**config.mk**
```make
export PLATFORM = ihp-sg13g2
export DESIGN_NAME = dcmi_capture_packer_flat
export DESIGN_NICKNAME = d
export VERILOG_FILES = /design/src/rtl/dcmi_capture_packer_if.sv /design/src/rtl/dcmi_capture_packer.sv /design/src/flat_wrapper.sv
export SDC_FILE = /design/constraint.sdc
export NUM_CORES = 1
export LEC_CHECK = 0
export ABC_CLOCK_PERIOD_IN_PS = 3100
export BUFFER_PORTS_ARGS = -buffer_cell sg13g2_buf_2
export CAP_MARGIN = 10
export CORE_MARGIN = 20
export CORE_UTILIZATION = 50
export DETAILED_ROUTE_END_ITERATION = 8
export PLACE_DENSITY = 0.73
export SKIP_CTS_REPAIR_TIMING = 1
export SYNTH_ARGS = -nofsm -noshare
export SYNTH_HDL_FRONTEND = slang
export SYNTH_SLANG_ARGS = --single-unit
```
**constraint.sdc**
```tcl
create_clock -name clk -period 3.1 [get_ports clk]
set_input_delay 0.62 -clock clk [delete_from_list [all_inputs] [get_ports clk]]
set_output_delay 0.62 -clock clk [all_outputs]
set_load 0.01 [all_outputs]
```
**src/rtl/dcmi_capture_packer_if.sv**
```systemverilog
// Write-side handshake between the DCMI packer and the downstream ping-pong buffer.
// The master offers a 32-bit word with wr_req; the slave accepts it with wr_rdy.
interface dcmi_capture_packer_if;
  logic        wr_req;
  logic [31:0] wr_data;
  logic        wr_rdy;

  modport master (output wr_req, output wr_data, input wr_rdy);
  modport slave  (input wr_req, input wr_data, output wr_rdy);
endinterface

```
**src/rtl/dcmi_capture_packer.sv**
```systemverilog
// DCMI front end: detects pixel-clock edges, frames vsync/hsync, packs bytes into 32-bit words
// and offers them through a single-entry holding register. Overruns set a sticky flag.
module dcmi_capture_packer #(
  parameter bit PCK_POL = 1'b1,
  parameter bit VS_POL  = 1'b1,
  parameter bit HS_POL  = 1'b1
) (
  input  logic                         clk,
  input  logic                         rst,
  input  logic                         block_en,
  input  logic                         capture_mode,
  input  logic                         dcmi_pclk,
  input  logic                         dcmi_vsync,
  input  logic                         dcmi_hsync,
  input  logic [7:0]                   dcmi_data,
  dcmi_capture_packer_if.master        wr,
  output logic                         frame_done,
  output logic                         ovf,
  output logic [15:0]                  line_cnt
);

  typedef enum logic [2:0] {
    ST_IDLE    = 3'd0,
    ST_WAIT_VS = 3'd1,
    ST_SYNC    = 3'd2,
    ST_CAPTURE = 3'd3,
    ST_DONE    = 3'd4
  } state_e;

  state_e          state_q, state_d;
  logic            pclk_q;
  logic [1:0]      idx_q, idx_d;
  logic [3:0][7:0] lanes_q, lanes_d;
  logic [15:0]     line_cnt_q, line_cnt_d;
  logic            hs_prev_q, hs_prev_d;
  logic            wr_req_q, wr_req_d;
  logic [31:0]     wr_data_q, wr_data_d;
  logic            ovf_q, ovf_d;
  logic            frame_done_q, frame_done_d;

  logic            smp;
  logic            vs_blank;
  logic            hs_act;
  logic [31:0]     flush_word;

  assign smp      = PCK_POL ? (dcmi_pclk & ~pclk_q) : (~dcmi_pclk & pclk_q);
  assign vs_blank = (dcmi_vsync == VS_POL);
  assign hs_act   = (dcmi_hsync == HS_POL);

  // Partial word at frame end: lanes at or above idx are forced to zero.
  for (genvar gi = 0; gi < 4; gi++) begin : g_flush
    assign flush_word[8*gi +: 8] = (2'(gi) < idx_q) ? lanes_q[gi] : 8'h00;
  end

  always_ff @(posedge clk) begin
    if (rst) begin
      pclk_q <= 1'b0;
    end else begin
      pclk_q <= dcmi_pclk;
    end
  end

  always_ff @(posedge clk) begin
    if (rst) begin
      state_q      <= ST_IDLE;
      idx_q        <= 2'd0;
      lanes_q      <= '0;
      line_cnt_q   <= 16'h0000;
      hs_prev_q    <= 1'b0;
      wr_req_q     <= 1'b0;
      wr_data_q    <= 32'h0;
      ovf_q        <= 1'b0;
      frame_done_q <= 1'b0;
    end else begin
      state_q      <= state_d;
      idx_q        <= idx_d;
      lanes_q      <= lanes_d;
      line_cnt_q   <= line_cnt_d;
      hs_prev_q    <= hs_prev_d;
      wr_req_q     <= wr_req_d;
      wr_data_q    <= wr_data_d;
      ovf_q        <= ovf_d;
      frame_done_q <= frame_done_d;
    end
  end

  logic        cap;
  logic [1:0]  cap_idx;
  logic [15:0] cap_line;
  logic        word_done;
  logic [31:0] word_val;

  always_comb begin
    state_d      = state_q;
    idx_d        = idx_q;
    lanes_d      = lanes_q;
    line_cnt_d   = line_cnt_q;
    hs_prev_d    = hs_prev_q;
    wr_req_d     = wr_req_q;
    wr_data_d    = wr_data_q;
    ovf_d        = ovf_q;
    frame_done_d = 1'b0;
    cap          = 1'b0;
    cap_idx      = idx_q;
    cap_line     = line_cnt_q;
    word_done    = 1'b0;
    word_val     = 32'h0;

    if (smp) begin
      hs_prev_d = hs_act;
    end

    case (state_q)
      ST_IDLE: begin
        if (block_en) state_d = ST_WAIT_VS;
      end
      ST_WAIT_VS: begin
        if (smp && vs_blank) state_d = ST_SYNC;
      end
      ST_SYNC: begin
        // The frame-start sample is also a capture sample, starting from a clean index and count.
        if (smp && !vs_blank) begin
          state_d  = ST_CAPTURE;
          cap      = 1'b1;
          cap_idx  = 2'd0;
          cap_line = 16'h0000;
        end
      end
      ST_CAPTURE: begin
        if (smp) cap = 1'b1;
      end
      ST_DONE: begin
      end
      default: state_d = ST_IDLE;
    endcase

    if (cap) begin
      idx_d      = cap_idx;
      line_cnt_d = cap_line;
      if (hs_prev_q && !hs_act && (cap_line != 16'hFFFF)) begin
        line_cnt_d = cap_line + 16'd1;
      end
      if (vs_blank) begin
        frame_done_d = 1'b1;
        state_d      = capture_mode ? ST_DONE : ST_SYNC;
        idx_d        = 2'd0;
        if (cap_idx != 2'd0) begin
          word_done = 1'b1;
          word_val  = flush_word;
        end
      end else if (hs_act) begin
        lanes_d[cap_idx] = dcmi_data;
        idx_d            = cap_idx + 2'd1;
        if (cap_idx == 2'd3) begin
          word_done = 1'b1;
          word_val  = {dcmi_data, lanes_q[2], lanes_q[1], lanes_q[0]};
        end
      end
    end

    // Holding register: load when empty or draining this cycle, otherwise drop and flag.
    if (word_done) begin
      if (!wr_req_q || wr.wr_rdy) begin
        wr_req_d  = 1'b1;
        wr_data_d = word_val;
      end else begin
        ovf_d = 1'b1;
      end
    end else if (wr_req_q && wr.wr_rdy) begin
      wr_req_d = 1'b0;
    end

    if (!block_en) begin
      state_d      = ST_IDLE;
      idx_d        = 2'd0;
      lanes_d      = '0;
      line_cnt_d   = 16'h0000;
      hs_prev_d    = 1'b0;
      wr_req_d     = 1'b0;
      wr_data_d    = 32'h0;
      ovf_d        = 1'b0;
      frame_done_d = 1'b0;
    end
  end

  assign wr.wr_req  = wr_req_q;
  assign wr.wr_data = wr_data_q;
  assign frame_done = frame_done_q;
  assign ovf        = ovf_q;
  assign line_cnt   = line_cnt_q;

endmodule
```
**src/flat_wrapper.sv**
```systemverilog
// flat-port wrapper written by rule: the top's interface ports become plain ports
module dcmi_capture_packer_flat 
#(
  parameter bit PCK_POL = 1'b1,
  parameter bit VS_POL  = 1'b1,
  parameter bit HS_POL  = 1'b1
)
  (clk, rst, block_en, capture_mode, dcmi_pclk, dcmi_vsync, dcmi_hsync, dcmi_data, frame_done, ovf, line_cnt, wr_wr_req, wr_wr_data, wr_wr_rdy);
  dcmi_capture_packer_if wr_i ();
  input  logic clk;
  input  logic rst;
  input  logic block_en;
  input  logic capture_mode;
  input  logic dcmi_pclk;
  input  logic dcmi_vsync;
  input  logic dcmi_hsync;
  input  logic [7:0] dcmi_data;
  output logic frame_done;
  output logic ovf;
  output logic [15:0] line_cnt;
  output wire logic [$bits(wr_i.wr_req)-1:0] wr_wr_req;
  output wire logic [$bits(wr_i.wr_data)-1:0] wr_wr_data;
  input wire logic [$bits(wr_i.wr_rdy)-1:0] wr_wr_rdy;
  assign wr_wr_req = wr_i.wr_req;
  assign wr_wr_data = wr_i.wr_data;
  assign wr_i.wr_rdy = wr_wr_rdy;
  dcmi_capture_packer #(.PCK_POL(PCK_POL), .VS_POL(VS_POL), .HS_POL(HS_POL)) u_core (.clk(clk), .rst(rst), .block_en(block_en), .capture_mode(capture_mode), .dcmi_pclk(dcmi_pclk), .dcmi_vsync(dcmi_vsync), .dcmi_hsync(dcmi_hsync), .dcmi_data(dcmi_data), .wr(wr_i), .frame_done(frame_done), .ovf(ovf), .line_cnt(line_cnt));
endmodule
```
Yosys cells after proc, flatten, opt, wreduce, memory -nomap -nowiden
Index checks and enable logic that the tools add are counted.
{ "word_totals": {"wordCells": 89, "regBits": 90, "input_bits": 16, "out_inout_bits": 51} }
{ "classes": {"addsub": 2, "n_eq_ne": 7, "order_cmp": 5, "bitwise": 6, "muxes": 36, "reduce_logical": 20} }
{ "op_table": {"columns": ["operator", "n"], "rows": [
  ["$mux W32", 4],
  ["$mux W16", 3],
  ["$bwmux W32", 1],
  ["$mux W8", 4],
  ["$mux W24", 1],
  ["$add A16 B1 Y16 const B", 1],
  ["$demux W8 S2", 1],
  ["$ne A16 B16 Y1 const B", 1],
  ["$mux W3", 5],
  ["$pmux W3 S4", 1],
  ["$mux W1", 11],
  ["$mux W2", 4],
  ["$eq A3 B2 Y1 const B", 2],
  ["$logic_and A1 B1 Y1", 6],
  ["$reduce_and A2 Y1", 3],
  ["$not A1 Y1", 5],
  ["$lt A1 B2 Y1 const A", 2],
  ["$reduce_bool A2 Y1", 2],
  ["$reduce_or A2 Y1", 2],
  ["$eq A3 B1 Y1 const B", 1],
  ["$eq A3 B3 Y1 const B", 1],
  ["$logic_not A1 Y1", 3],
  ["$logic_not A3 Y1", 1],
  ["$lt A2 B3 Y1 const B", 1],
  ["10 further kinds", 10]
]} }

Longest topological paths before layout
Gate-level depths: netlist of run 1.
{ "logic_depth": {"word_depth": 12, "depth_mapped": 9, "depth_no_buf": 5} }

Least setup slack after synthesis of run 1
Ideal clock, no wire load.
{ "synth_path": {"path_type": "in2reg", "startpoint": "in dcmi_hsync", "endpoint": "reg u_core.wr_data_q[10] (netlist: u_core.wr.wr_data[10])", "path_buffers": 3, "required_time_ns": 2.973, "setup_slack_ns": 1.536, "arrival_time_ns": 1.437, "setup_ns": 0.127, "stages": 8, "path_cell_list": "buf_4 a21oi_1 o21ai_1 nand3_1 buf_4 or4_1 buf_4 o21ai_1"} }
{ "synth_between": {"elab_chain_cells": 4, "elab_cells_between_ends": 7, "classes_between": "mux: 6; reduce/logical: 1"} }
{ "synth_rtl": {"columns": ["element", "line", "source"], "rows": [
  ["start, declared", "flat_wrapper.sv:16", "input logic dcmi_hsync;"],
  ["$mux W1", "dcmi_capture_packer.sv:151", "end else if (hs_act) begin"],
  ["$mux W1", "dcmi_capture_packer.sv:143", "if (vs_blank) begin"],
  ["$mux W1", "dcmi_capture_packer.sv:137", "if (cap) begin"],
  ["$reduce_and A2 Y1 (no source line)", null, null],
  ["end signal, assigned", "dcmi_capture_packer.sv:81", "wr_data_q <= wr_data_d;"],
  ["end, declared", "dcmi_capture_packer.sv:37", "logic [31:0] wr_data_q, wr_data_d;"]
]} }
Several ways; a longest one is shown, not always the timed one.
A chain may end at the register's enable or synchronous reset.

Final worst setup path of run 1
{ "layout_path": {"startpoint": "in dcmi_pclk", "endpoint": "reg u_core.wr_data_q[11] (netlist: u_core.wr.wr_data[11])"} }
{ "layout_between": {"elab_chain_cells": 10, "elab_cells_between_ends": 20, "classes_between": "eq/ne: 1; mux: 15; bitwise: 1; reduce/logical: 3"} }
{ "layout_rtl": {"columns": ["element", "line", "source"], "rows": [
  ["start, declared", "flat_wrapper.sv:14", "input logic dcmi_pclk;"],
  ["$and A1 B1 Y1 (*)", "dcmi_capture_packer.sv:46", "assign smp = PCK_POL ? (dcmi_pclk & ~pclk_q) : (~dcmi_pclk & pclk_q);"],
  ["$logic_and A1 B1 Y1", "dcmi_capture_packer.sv:122", "if (smp && !vs_blank) begin"],
  ["$mux W2", "dcmi_capture_packer.sv:122", null],
  ["$mux W2", "dcmi_capture_packer.sv:113", "case (state_q)"],
  ["$eq A2 B2 Y1", "dcmi_capture_packer.sv:154", "if (cap_idx == 2'd3) begin"],
  ["$mux W1", "dcmi_capture_packer.sv:154", null],
  ["$mux W1", "dcmi_capture_packer.sv:151", null],
  ["$mux W1", "dcmi_capture_packer.sv:143", null],
  ["$mux W1", "dcmi_capture_packer.sv:137", null],
  ["$reduce_and A2 Y1 (no source line)", null, null]
]} }
Mark *: on every way between the ends. The rest lies on a longest branch, timed or not.

==> results.cfg, run 1 <==
[logic_synthesis]
syn_warnings = 1
synthesis.area_sq_mm = 0.00730
ys_dominant_reg_cell = dfrbpq_1
postSynthCellCount = 428
synth_seq_cells = 82
share_of_synthesized_area_occupied_by_flip_flops_and_latches_pct = 55.0
ys_types = 36
post_synth.cell_area_avg_sq_um = 17.1

[layout]
layout-area-overhead-vs-synth_pct = 21.1
postLayoutCoreUtil_pct = 62.6
finish.cell_count_without_fillers = 606
final_net_count = 610
antenna_cells_inserted = 0
layout-drive-gt1-share_pct = 15.8

[grt]
initial_antenna_violation_count = 0
grt_overflow = 0
first_global_vias = 3306
global_route.usage.total_pct = 7.31
grt_first_pass_wirelength_microns = 21700
grt_start_max_net_pins = 17

[setup_path]
most_used_cell_cp = buf_1
timing_worst_setup_path_type = input port to flip-flop
maximum_single_stage_delay_on_the_critical_path_ns = 0.23
crit_cells = 9
cp_cell_sequence = buf_2, nand2b_2, nor3_2, nand3_1, buf_1, buf_1, buf_1, nand3_1, o21ai_1
crit_path_start_kind = input port
required_ns = 3.31
r2r_start = u_core.idx_q[1]$_SDFFE_PP0P_
worstPathMaxFanout = 8
timing.critical_path.max_delay_family = buffers and inverters
r2r_slack_ns = 1.43
critical_path.endpoint_type = flip-flop
cp-endpoint = u_core.wr.wr_data[11]$_SDFFE_PP0P_
critical_path_buf_inv_count = 4
launch_point_of_the_critical_path = dcmi_pclk
cp.arrival_ns = 1.91
reg2reg_depth = 9
crit_slowest_cell = buf_1
worst_r2r_endpoint = u_core.wr.wr_data[11]$_SDFFE_PP0P_

[power]
p_clk_share_pct = 31.6
comb_power_share_pct = 2.4
finalPower_mw = 2.17
netSwitchingPower_mw = 0.322
power_report.internal_total_mw = 1.85
total_leakage_power_nw = 364
netSwitchingFraction_pct = 14.9
power.ir.vdd_worst_uv = 6880
p_seq_share_pct = 66.0
powerDensity_mw_per_mm2 = 245

[worst_hold_path]
timing.hold.worst.class = flip-flop to flip-flop
timing.hold.worst.start = u_core.wr.wr_data[8]$_SDFFE_PP0P_

[sta]
finalCritPeriodShare_pct = 55.0
layout_setup_ws_ns = 1.39
timing.final.setup_violations = 0
worst_clock_skew_ns = 0.00323
tightest_slew_ns = 0.503
fmaxAchievable_mhz = 586
max-slew-margin-rel_pct = 79.9
timing.final.max_slew_violations = 0
drv_fanout = 1
layout_min_cycle_time_ns = 1.71
setup_total_negative_slack_ns = 0
finalHoldViolations = 0
rsz0062_at_grt = false

[drt]
detail_route.wirelength.metal2_microns = 7570
post_drt_via_cell_ratio = 5.40
routed-via-count = 3273
drt_pre_antenna_iters = 4
final_antenna_net_count = 0
metal4_wirelength_microns = 295
routed_wire_length_per_instance_microns = 22.4
wl_metal3_microns = 5730
postRouteWirelength_microns = 13600
post-route-drc-count = 0
drt_iter0_drc = 191

[floorplanning]
dieArea_sq_mm = 0.0259
design.core.area_sq_mm = 0.0141
rows = 31
initial_core_util_pct = 51.7
pin_count = 67
fp.dieW_microns = 161
chipHeight_microns = 161
n_tap_cell = 0

[placed_design]
dp.cells = 575
gp_congestion = 0.511
place.detailed.hpwl_microns = 10700
dp_slack_ns = 1.07
count_of_port_buffers_added_during_placement = 66

[cts]
cts-root-to-sink-buffers = 2
clkSinkCount = 82
path_clk_slew_ns = 0.03
clock_latency_ns = 0.33
cts_tree = done
cts_buf_count = 17
cts-root-buf = buf_4
clock_tree.htree_level_count = 4

[flow_run]
max_cap_viol_count = 0

[outcome]
failed_checks = max-fanout violations
run_status = finished with violations
cell type report:
class / instances / area [sq um]
Clock buffer: 17 / 392
Tie cell: 82 / 595
Multi-Input combinational cell: 286 / 2790
Sequential cell: 82 / 4020
Inverter: 33 / 180
Clock inverter: 14 / 76.2
Fill cell: 751 / 5280
Timing Repair Buffer: 92 / 787
worst register-to-register path: cells and delay by family, from the launching register on:
family | cells | stage delay [ns]
compound gates | 3 | 0.31
buf+inv | 4 | 0.80
flops | 1 | 0.18
simple gates | 2 | 0.26
per-stage QoR:
step           area, sq um  hold slack, ns
2_1_floorplan         7890           0.273
3_3_place_gp          8370           0.276
3_5_place_dp          8370           0.281
4_1_cts               8840           0.290
5_1_grt               8840           0.307
6_report              8840           0.285
sequential cells by signal (all words and copies together) (netlist names):
name / count
u_core.pclk_q: 1
u_core.wr.wr_req: 1
u_core.hs_prev_q: 1
u_core.lanes_q: 24
u_core.frame_done: 1
u_core.state_q: 3
u_core.line_cnt: 16
u_core.wr.wr_data: 32
u_core.idx_q: 2
u_core.ovf: 1
power by group through the flow:
stage                     sequential, mW  clock [mW]  combinational [mW]
after global placement              1.45           0              0.0493
after floorplan                     1.45           0              0.0320
final                               1.43       0.685              0.0517
after global routing                1.43       0.739              0.0591
after CTS                           1.43       0.699              0.0502
after detailed placement            1.45           0              0.0501
placed cells by master, fill, tap and decap left out, drive strengths merged:
cell type,Yosys,routed
buf,26,109
dfrbpq,82,82
tiehi,1,82
nand2,56,56
inv,33,47
nand3,38,38
a21oi,33,33
o21ai,32,32
nor2,21,21
nand2b,15,15
and2,14,14
nor4,13,13
nor3,12,12
mux2,11,11
nand4,7,7
xnor2,6,6
and3,6,6
nor2b,6,6
or4,4,4
a22oi,3,3
and4,2,2
or2,2,2
xor2,1,1
a21o,1,1
nand3b,1,1
or3,1,1
a221oi,1,1
cell families (layout without fill, tap and decap cells):
| kind of cell | count (synthesis) | in the layout | share of synthesized area (%) |
|---|---|---|---|
| and+or+nand+nor | 198 | 198 | 25.2 |
| DFF | 82 | 82 | 55.0 |
| AOI/OAI and AO/OA | 70 | 70 | 8.89 |
| buffers and inverters | 59 | 156 | 6.63 |
| muxes | 11 | 11 | 2.73 |
| xor gates and xnor gates | 7 | 7 | 1.39 |
| other | 1 | 82 | 0.0994 |
how the worst min path moves through the flow:
stage / endpoint / cells after the start
floorplan: u_core.lanes_q[16]$_SDFFE_PP0P_ / 2
global placement: u_core.wr.wr_data[26]$_SDFFE_PP0P_ / 2
detailed placement: u_core.wr.wr_data[27]$_SDFFE_PP0P_ / 2
CTS: u_core.wr.wr_data[20]$_SDFFE_PP0P_ / 2
global route: u_core.wr.wr_data[23]$_SDFFE_PP0P_ / 2
finish: u_core.wr.wr_data[8]$_SDFFE_PP0P_ / 2
per-layer routing:
metal	part of all wire [%]	vias up	track usage [%]
Metal3	42	58	11.0
Metal5	0	-	0
Metal2	56	1441	19.2
Metal4	2.2	0	0
Metal1	-	1774	-
synth_stat cells, types with 3 or more instances:
master	number	share of area, %
nor2_1	21	2.1
nor3_1	10	1.2
nand2_1	54	5.4
mux2_1	11	2.7
nor4_1	8	1.2
and3_1	5	0.87
or4_1	4	0.80
a21oi_1	33	4.1
nand4_1	7	1.0
nor2b_1	4	0.50
buf_2	5	0.62
nand3_1	38	4.7
a22oi_1	3	0.45
dfrbpq_1	82	55
buf_4	8	1.6
and2_1	14	1.7
o21ai_1	32	4.0
inv_1	33	2.5
xnor2_1	6	1.2
nor4_2	5	1.5
buf_1	10	0.99
nand2b_1	14	1.7
buf_8	3	0.97
(Power assumes the default switching activity.)
==> inputs of run 2 (changes only) <==
--- a/config.mk
+++ b/config.mk
@@ -5,13 +5,14 @@
 export SDC_FILE = /design/constraint.sdc
 export NUM_CORES = 1
 export LEC_CHECK = 0
-export ABC_CLOCK_PERIOD_IN_PS = 3100
+export ABC_AREA = 1
+export ABC_CLOCK_PERIOD_IN_PS = 1440
 export BUFFER_PORTS_ARGS = -buffer_cell sg13g2_buf_2
 export CAP_MARGIN = 10
 export CORE_MARGIN = 20
 export CORE_UTILIZATION = 50
 export DETAILED_ROUTE_END_ITERATION = 8
-export PLACE_DENSITY = 0.73
+export PLACE_DENSITY = 0.77
 export SKIP_CTS_REPAIR_TIMING = 1
 export SYNTH_ARGS = -nofsm -noshare
 export SYNTH_HDL_FRONTEND = slang
==> constraint.sdc (replaced) <==
create_clock -name clk -period 1.44 [get_ports clk]
set_input_delay 0.288 -clock clk [delete_from_list [all_inputs] [get_ports clk]]
set_output_delay 0.288 -clock clk [all_outputs]
set_load 0.01 [all_outputs]
==> run 2 against run 1 <==
Effect of this change: the run ends with max-fanout violations, negative setup slack unresolved; routed wire length increased by 8.7%; clock skew increased by 0.0019 ns; clock-buffer cell count unchanged; sequential power increased by 120%; clock power increased by 120%; via count increased by 14%; area after synthesis fell by 2.9%; cell count increased by 18%; non-clock buffer count is 80 higher; global-route usage up 0.51 points; sequential share of layout area decreased by 3.9 points; sequential cell count is the same; largest power group unchanged.
==> results.cfg, run 2 <==
[logic_synthesis]
netlist.area_leader.share_pct = 56.7
synth_seq_cells = 82
syn_warnings = 1
ys_types = 28
synthesis.area_sq_mm = 0.00709
share_of_synthesized_area_occupied_by_flip_flops_and_latches_pct = 56.7
synthTopCellsByCount = dfrbpq_1 (82), a21oi_1 (76), inv_1 (63), o21ai_1 (54), nand2_1 (46)
post_synth.cell_area_avg_sq_um = 15.7
synth_largest_area_cell = dfrbpq_1
yosysMostFrequentCell = dfrbpq_1
synth_top_cells_by_area = dfrbpq_1 (57%), a21oi_1 (9.7%), o21ai_1 (6.9%), inv_1 (4.8%), nand2_1 (4.7%)
ys_dominant_reg_cell = dfrbpq_1
postSynthCellCount = 452

[drt]
post-route-drc-count = 0
postRouteWirelength_microns = 14800
routed_wire_length_per_instance_microns = 20.7
post_drt_via_cell_ratio = 5.23
drt_iter0_drc = 268
drt_pre_antenna_iters = 4
final_antenna_net_count = 0
routed-via-count = 3740

[sta]
finalHoldViolations = 0
whs_ns = 0.0713
max-slew-margin-rel_pct = 91.9
worst_clock_skew_ns = 0.00511
setup_total_negative_slack_ns = -1.19
rsz0062_at_grt = true
timing.final.setup_violations = 25
layout_min_cycle_time_ns = 1.58
fmaxAchievable_mhz = 631
layout_setup_ws_ns = -0.145
finalCritPeriodShare_pct = 110
timing.final.max_slew_violations = 0
tightest_slew_ns = 0.203
drv_fanout = 1

[outcome]
run_status = finished with violations
failed_checks = max-fanout violations, negative setup slack

[floorplanning]
pin_count = 67
fp.dieW_microns = 159
rows = 30
initial_core_util_pct = 52.7
n_tap_cell = 0
dieArea_sq_mm = 0.0253
design.core.area_sq_mm = 0.0134
chipHeight_microns = 159

[grt]
first_global_vias = 3715
grt_start_max_net_pins = 17
initial_antenna_violation_count = 0
global_route.usage.total_pct = 7.82
grt_first_pass_wirelength_microns = 22900
grt_overflow = 0

[setup_path]
critical_path_buf_inv_count = 2
worstPathMaxFanout = 6
timing.critical_path.max_delay_family = simple AND/OR/NAND/NOR gates
crit_path_start_kind = flip-flop
cp.arrival_ns = 1.80
timing_worst_setup_path_type = flip-flop to flip-flop
cp_cell_sequence = inv_4, nor2_2, nor2b_2, buf_1, nor2b_2, nand2_1, nor2b_1, nand3_1, nand3_1, nor3_2, nand2_1, nor2_2, o21ai_1, nor2b_1
critical_path.endpoint_type = flip-flop
crit_slowest_cell = dfrbpq_2
required_ns = 1.65
maximum_single_stage_delay_on_the_critical_path_ns = 0.20

[power]
powerDensity_mw_per_mm2 = 485
power.ir.vdd_worst_uv = 7750
total_leakage_power_nw = 289

[layout]
postLayoutCoreUtil_pct = 71.9
multiInputGateArea_sq_mm = 0.00259
n_fill_cell = 638
layout.area.seq_sq_mm = 0.00402
post-route-cell-area_sq_mm = 0.00967
largest_register_ff_count = 32
layout.cells.most_common = tiehi
antenna_cells_inserted = 0
layout-area-overhead-vs-synth_pct = 36.3
layout-drive-gt1-share_pct = 21.8
final_cell_mix = tiehi (82), dfrbpq_1 (81), buf_1 (80), buf_2 (79)
final_net_count = 719

[cts]
clock_latency_ns = 0.33
cts-root-buf = buf_4
cts_tree = done
cts-root-to-sink-buffers = 2
path_clk_slew_ns = 0.04
clock_tree.htree_level_count = 4
clkSinkCount = 82
cts_buf_count = 17

[placed_design]
place.detailed.hpwl_microns = 11500
gp_congestion = 0.527
count_of_port_buffers_added_during_placement = 66
placed_cell_area_sq_mm = 0.00897

[worst_hold_path]
timing.hold.worst.class = input port to flip-flop

[flow_run]
max_cap_viol_count = 0
-- run 2: changes by cell type after synthesis, moves of 11 or more --
cell,before,now
nor2_1,21,35
nand2b_1,14,0
mux2_1,11,0
and2_1,14,0
inv_1,33,63
o21ai_1,32,54
a21oi_1,33,76
nand3_1,38,22
-- run 2: cell type report --
type,instances,share of cell area [%]
Clock buffer,17,4.05
Clock inverter,14,0.788
Inverter,67,4.24
Multi-Input combinational cell,281,26.8
Sequential cell,82,41.6
Tie cell,82,6.16
Timing Repair Buffer,172,16.4
-- run 2: power breakdown --
group          total (mW)  switching (mW)  internal, mW
clock network        1.48           0.615         0.866
logic               0.119          0.0859        0.0327
registers            3.08         0.00195          3.08
-- run 2: cells by family (layout without fill, tap and decap cells) --
kind of cell,count (synthesis),count (layout),synth area share [%]
AO/OA/AOI/OAI,135,135,17.6
XOR/XNOR,2,2,0.409
buffers and inverters,88,270,8.42
flip-flops,82,82,56.7
other,1,82,0.102
AND/OR/NAND/NOR,144,144,16.9
-- run 2: final timing paths --
| kind | from | end | slack, ns | cells after the start |
|---|---|---|---|---|
| min | rst | u_core.pclk_q$_SDFF_PP0_ | 0.07 | 2 |
| max reg2reg | u_core.state_q[1]$_SDFF_PP0_ | u_core.line_cnt[9]$_SDFFE_PP0P_ | -0.14 | 14 |
| max | u_core.state_q[1]$_SDFF_PP0_ | u_core.line_cnt[9]$_SDFFE_PP0P_ | -0.14 | 14 |
| min reg2reg | u_core.wr.wr_data[20]$_SDFFE_PP0P_ | u_core.wr.wr_data[20]$_SDFFE_PP0P_ | 0.29 | 2 |
-- run 2: routing by layer --
metal   part of all wire, %  up-vias  track usage [%]  wire length, microns
Metal5                    0        -                0                     0
Metal4                  4.3        0           0.0890                   629
Metal3                   42      109             12.1                  6270
Metal2                   53     1647             20.0                  7890
Metal1                    -     1984                -                     -
-- run 2: metrics by stage --
step                instances  total power, mW  setup WS [ns]
finish                    715             4.69         -0.145
global route              715             4.83         -0.264
CTS                       703             4.71         -0.148
detailed placement        672             3.23         -0.242
global placement          672             3.23         -0.171
floorplan                 533             3.18         -0.138
-- run 2: worst reg2reg max path: stages (launching register included) --
cell	delay, ns
dfrbpq_2	0.20
inv_4	0.03
nor2_2	0.07
nor2b_2	0.18
buf_1	0.11
nor2b_2	0.05
nand2_1	0.04
nor2b_1	0.04
nand3_1	0.05
nand3_1	0.16
nor3_2	0.17
nand2_1	0.12
nor2_2	0.10
o21ai_1	0.08
nor2b_1	0.06
==> inputs of run 3 (changes only) <==
--- a/config.mk
+++ b/config.mk
@@ -11,6 +11,7 @@
 export CAP_MARGIN = 10
 export CORE_MARGIN = 20
 export CORE_UTILIZATION = 50
+export CTS_BUF_LIST = sg13g2_buf_16
 export DETAILED_ROUTE_END_ITERATION = 8
 export PLACE_DENSITY = 0.77
 export SKIP_CTS_REPAIR_TIMING = 1
==> run 3 against run 2 <==
Effect of this change: the flow still finishes with violations (max-fanout violations, negative setup slack); non-clock buffer count up 6; power is 22% higher; clock power is 70% higher; cell count grew 0.84%; design area increased by 9.1%; sequential share of layout area shrank 3.5 points; clock-buffer cell count unchanged; routed wire length rose by 17%; sequential cell count did not move; highest routed layer is now Metal5.
==> results.cfg, run 3 (synthesis gave the netlist of run 2 again) <==
[placed_design]
dp.cells = 672
dp_slack_ns = -0.242
place.detailed.hpwl_microns = 11500
gp_congestion = 0.527
count_of_port_buffers_added_during_placement = 66

[drt]
postRouteWirelength_microns = 17300
drt_pre_antenna_iters = 4
post_drt_via_cell_ratio = 5.58
post-route-drc-count = 0
drt_iter0_drc = 316
routed_wire_length_per_instance_microns = 24.1
routed-via-count = 4023
final_antenna_net_count = 0

[outcome]
run_status = finished with violations
failed_checks = max-fanout violations, negative setup slack

[sta]
whs_ns = 0.195
max-slew-margin-rel_pct = 89.5
rsz0062_at_grt = true
timing.final.max_slew_violations = 0
layout_min_cycle_time_ns = 1.57
drv_fanout = 1
timing.final.setup_violations = 43
tightest_slew_ns = 0.263
fmaxAchievable_mhz = 635
layout_setup_ws_ns = -0.134
finalHoldViolations = 0
worst_clock_skew_ns = 0.00928
finalCritPeriodShare_pct = 109

[layout]
layout-area-overhead-vs-synth_pct = 48.7
postLayoutCoreUtil_pct = 78.4
final_cell_mix = tiehi (82), dfrbpq_1 (81), buf_1 (79), buf_2 (77), inv_1 (73)
antenna_cells_inserted = 0
layout-drive-gt1-share_pct = 27.3
layout.cells.most_common = tiehi
largest_register_ff_count = 32
finish.cell_count_without_fillers = 721
final_net_count = 725

[power]
powerDensity_mw_per_mm2 = 543
power.ir.vdd_worst_uv = 10400
netSwitchingPower_mw = 0.873
p_seq_share_pct = 54.0
finalPower_mw = 5.73
comb_power_share_pct = 2.3
total_leakage_power_nw = 274
netSwitchingFraction_pct = 15.2
p_clk_share_pct = 43.7
power_report.internal_total_mw = 4.86

[grt]
global_route.usage.total_pct = 8.23
first_global_vias = 3741
initial_antenna_violation_count = 0
grt_start_max_net_pins = 17
grt_first_pass_wirelength_microns = 24000
grt_overflow = 0

[floorplanning]
chipHeight_microns = 159
fp.dieW_microns = 159
design.core.area_sq_mm = 0.0134
pin_count = 67
dieArea_sq_mm = 0.0253
n_tap_cell = 0
rows = 30
initial_core_util_pct = 52.7

[setup_path]
maximum_single_stage_delay_on_the_critical_path_ns = 0.20
critical_path.endpoint_type = flip-flop
crit_slowest_cell = dfrbpq_2
worstPathMaxFanout = 7
cp_cell_sequence = inv_4, nor2_2, nor2b_2, inv_4, nand2_2, nand2_2, inv_2, nand2_2, nor2_2, nor2_2, nor2_2, buf_2, buf_8, inv_16, buf_2, o21ai_1, a21oi_1
cp.arrival_ns = 1.67
timing.critical_path.max_delay_family = simple AND/OR/NAND/NOR gates
required_ns = 1.53
critical_path_buf_inv_count = 7
crit_path_start_kind = flip-flop
timing_worst_setup_path_type = flip-flop to flip-flop
most_used_cell_cp = nor2_2

[cts]
cts-root-to-sink-buffers = 2
clkSinkCount = 82
path_clk_slew_ns = 0.03
cts_tree = done
cts_buf_count = 17
cts-root-buf = buf_16
clock_latency_ns = 0.22
clock_tree.htree_level_count = 4

[worst_hold_path]
timing.hold.worst.class = input port to flip-flop

[flow_run]
max_cap_viol_count = 0
==> run 3: cell types whose count changed in the layout (fill, tap and decap cells not counted), sizes merged <==
cell  previous run  this run
buf            189       195
==> run 3: stage by stage <==
stage / instance area (sq um) / TNS [ns]
5_1_grt: 10500 / -8.94
3_5_place_dp: 8970 / -10.39
3_3_place_gp: 8970 / -6.26
2_1_floorplan: 7790 / -3.91
6_report: 10500 / -2.31
4_1_cts: 9820 / -3.91
==> run 3: final timing paths <==
path	start	end	slack (ns)	depth (start not counted)
min reg2reg	u_core.lanes_q[5]$_SDFFE_PP0P_	u_core.wr.wr_data[5]$_SDFFE_PP0P_	0.29	2
max	u_core.state_q[1]$_SDFF_PP0_	u_core.wr.wr_data[20]$_SDFFE_PP0P_	-0.13	17
min	rst	u_core.pclk_q$_SDFF_PP0_	0.20	2
max reg2reg	u_core.state_q[1]$_SDFF_PP0_	u_core.wr.wr_data[20]$_SDFFE_PP0P_	-0.13	17
==> run 3: worst register-to-register path, delay by kind of cell, from the launching register on <==
kind	cells	stage delay (ns)
AND/OR/NAND/NOR	8	0.64
buffers and inverters	7	0.45
flip-flops	1	0.20
AO/OA/AOI/OAI	2	0.17
==> run 3: final cells by class <==
class,count,area (sq um)
Sequential cell,82,4020
Fill cell,507,2900
Multi-Input combinational cell,281,2750
Timing Repair Buffer,178,1910
Clock buffer,17,771
Tie cell,82,595
Inverter,67,428
Clock inverter,14,76.2
==> run 3: routing by layer <==
metal | share of wire [%] | track usage [%] | wire length (microns)
Metal3 | 41 | 12.3 | 7030
Metal5 | 0.075 | 0 | 13
Metal4 | 6.6 | 0 | 1140
Metal2 | 53 | 21.7 | 9170
==> run 3: power by group through the flow <==
| stage | logic (mW) | registers (mW) | clock network [mW] |
|---|---|---|---|
| after global placement | 0.110 | 3.12 | 0 |
| after CTS | 0.113 | 3.09 | 2.52 |
| after global routing | 0.144 | 3.09 | 2.62 |
| after detailed placement | 0.112 | 3.12 | 0 |
| final | 0.129 | 3.09 | 2.51 |
| after floorplan | 0.0631 | 3.12 | 0 |
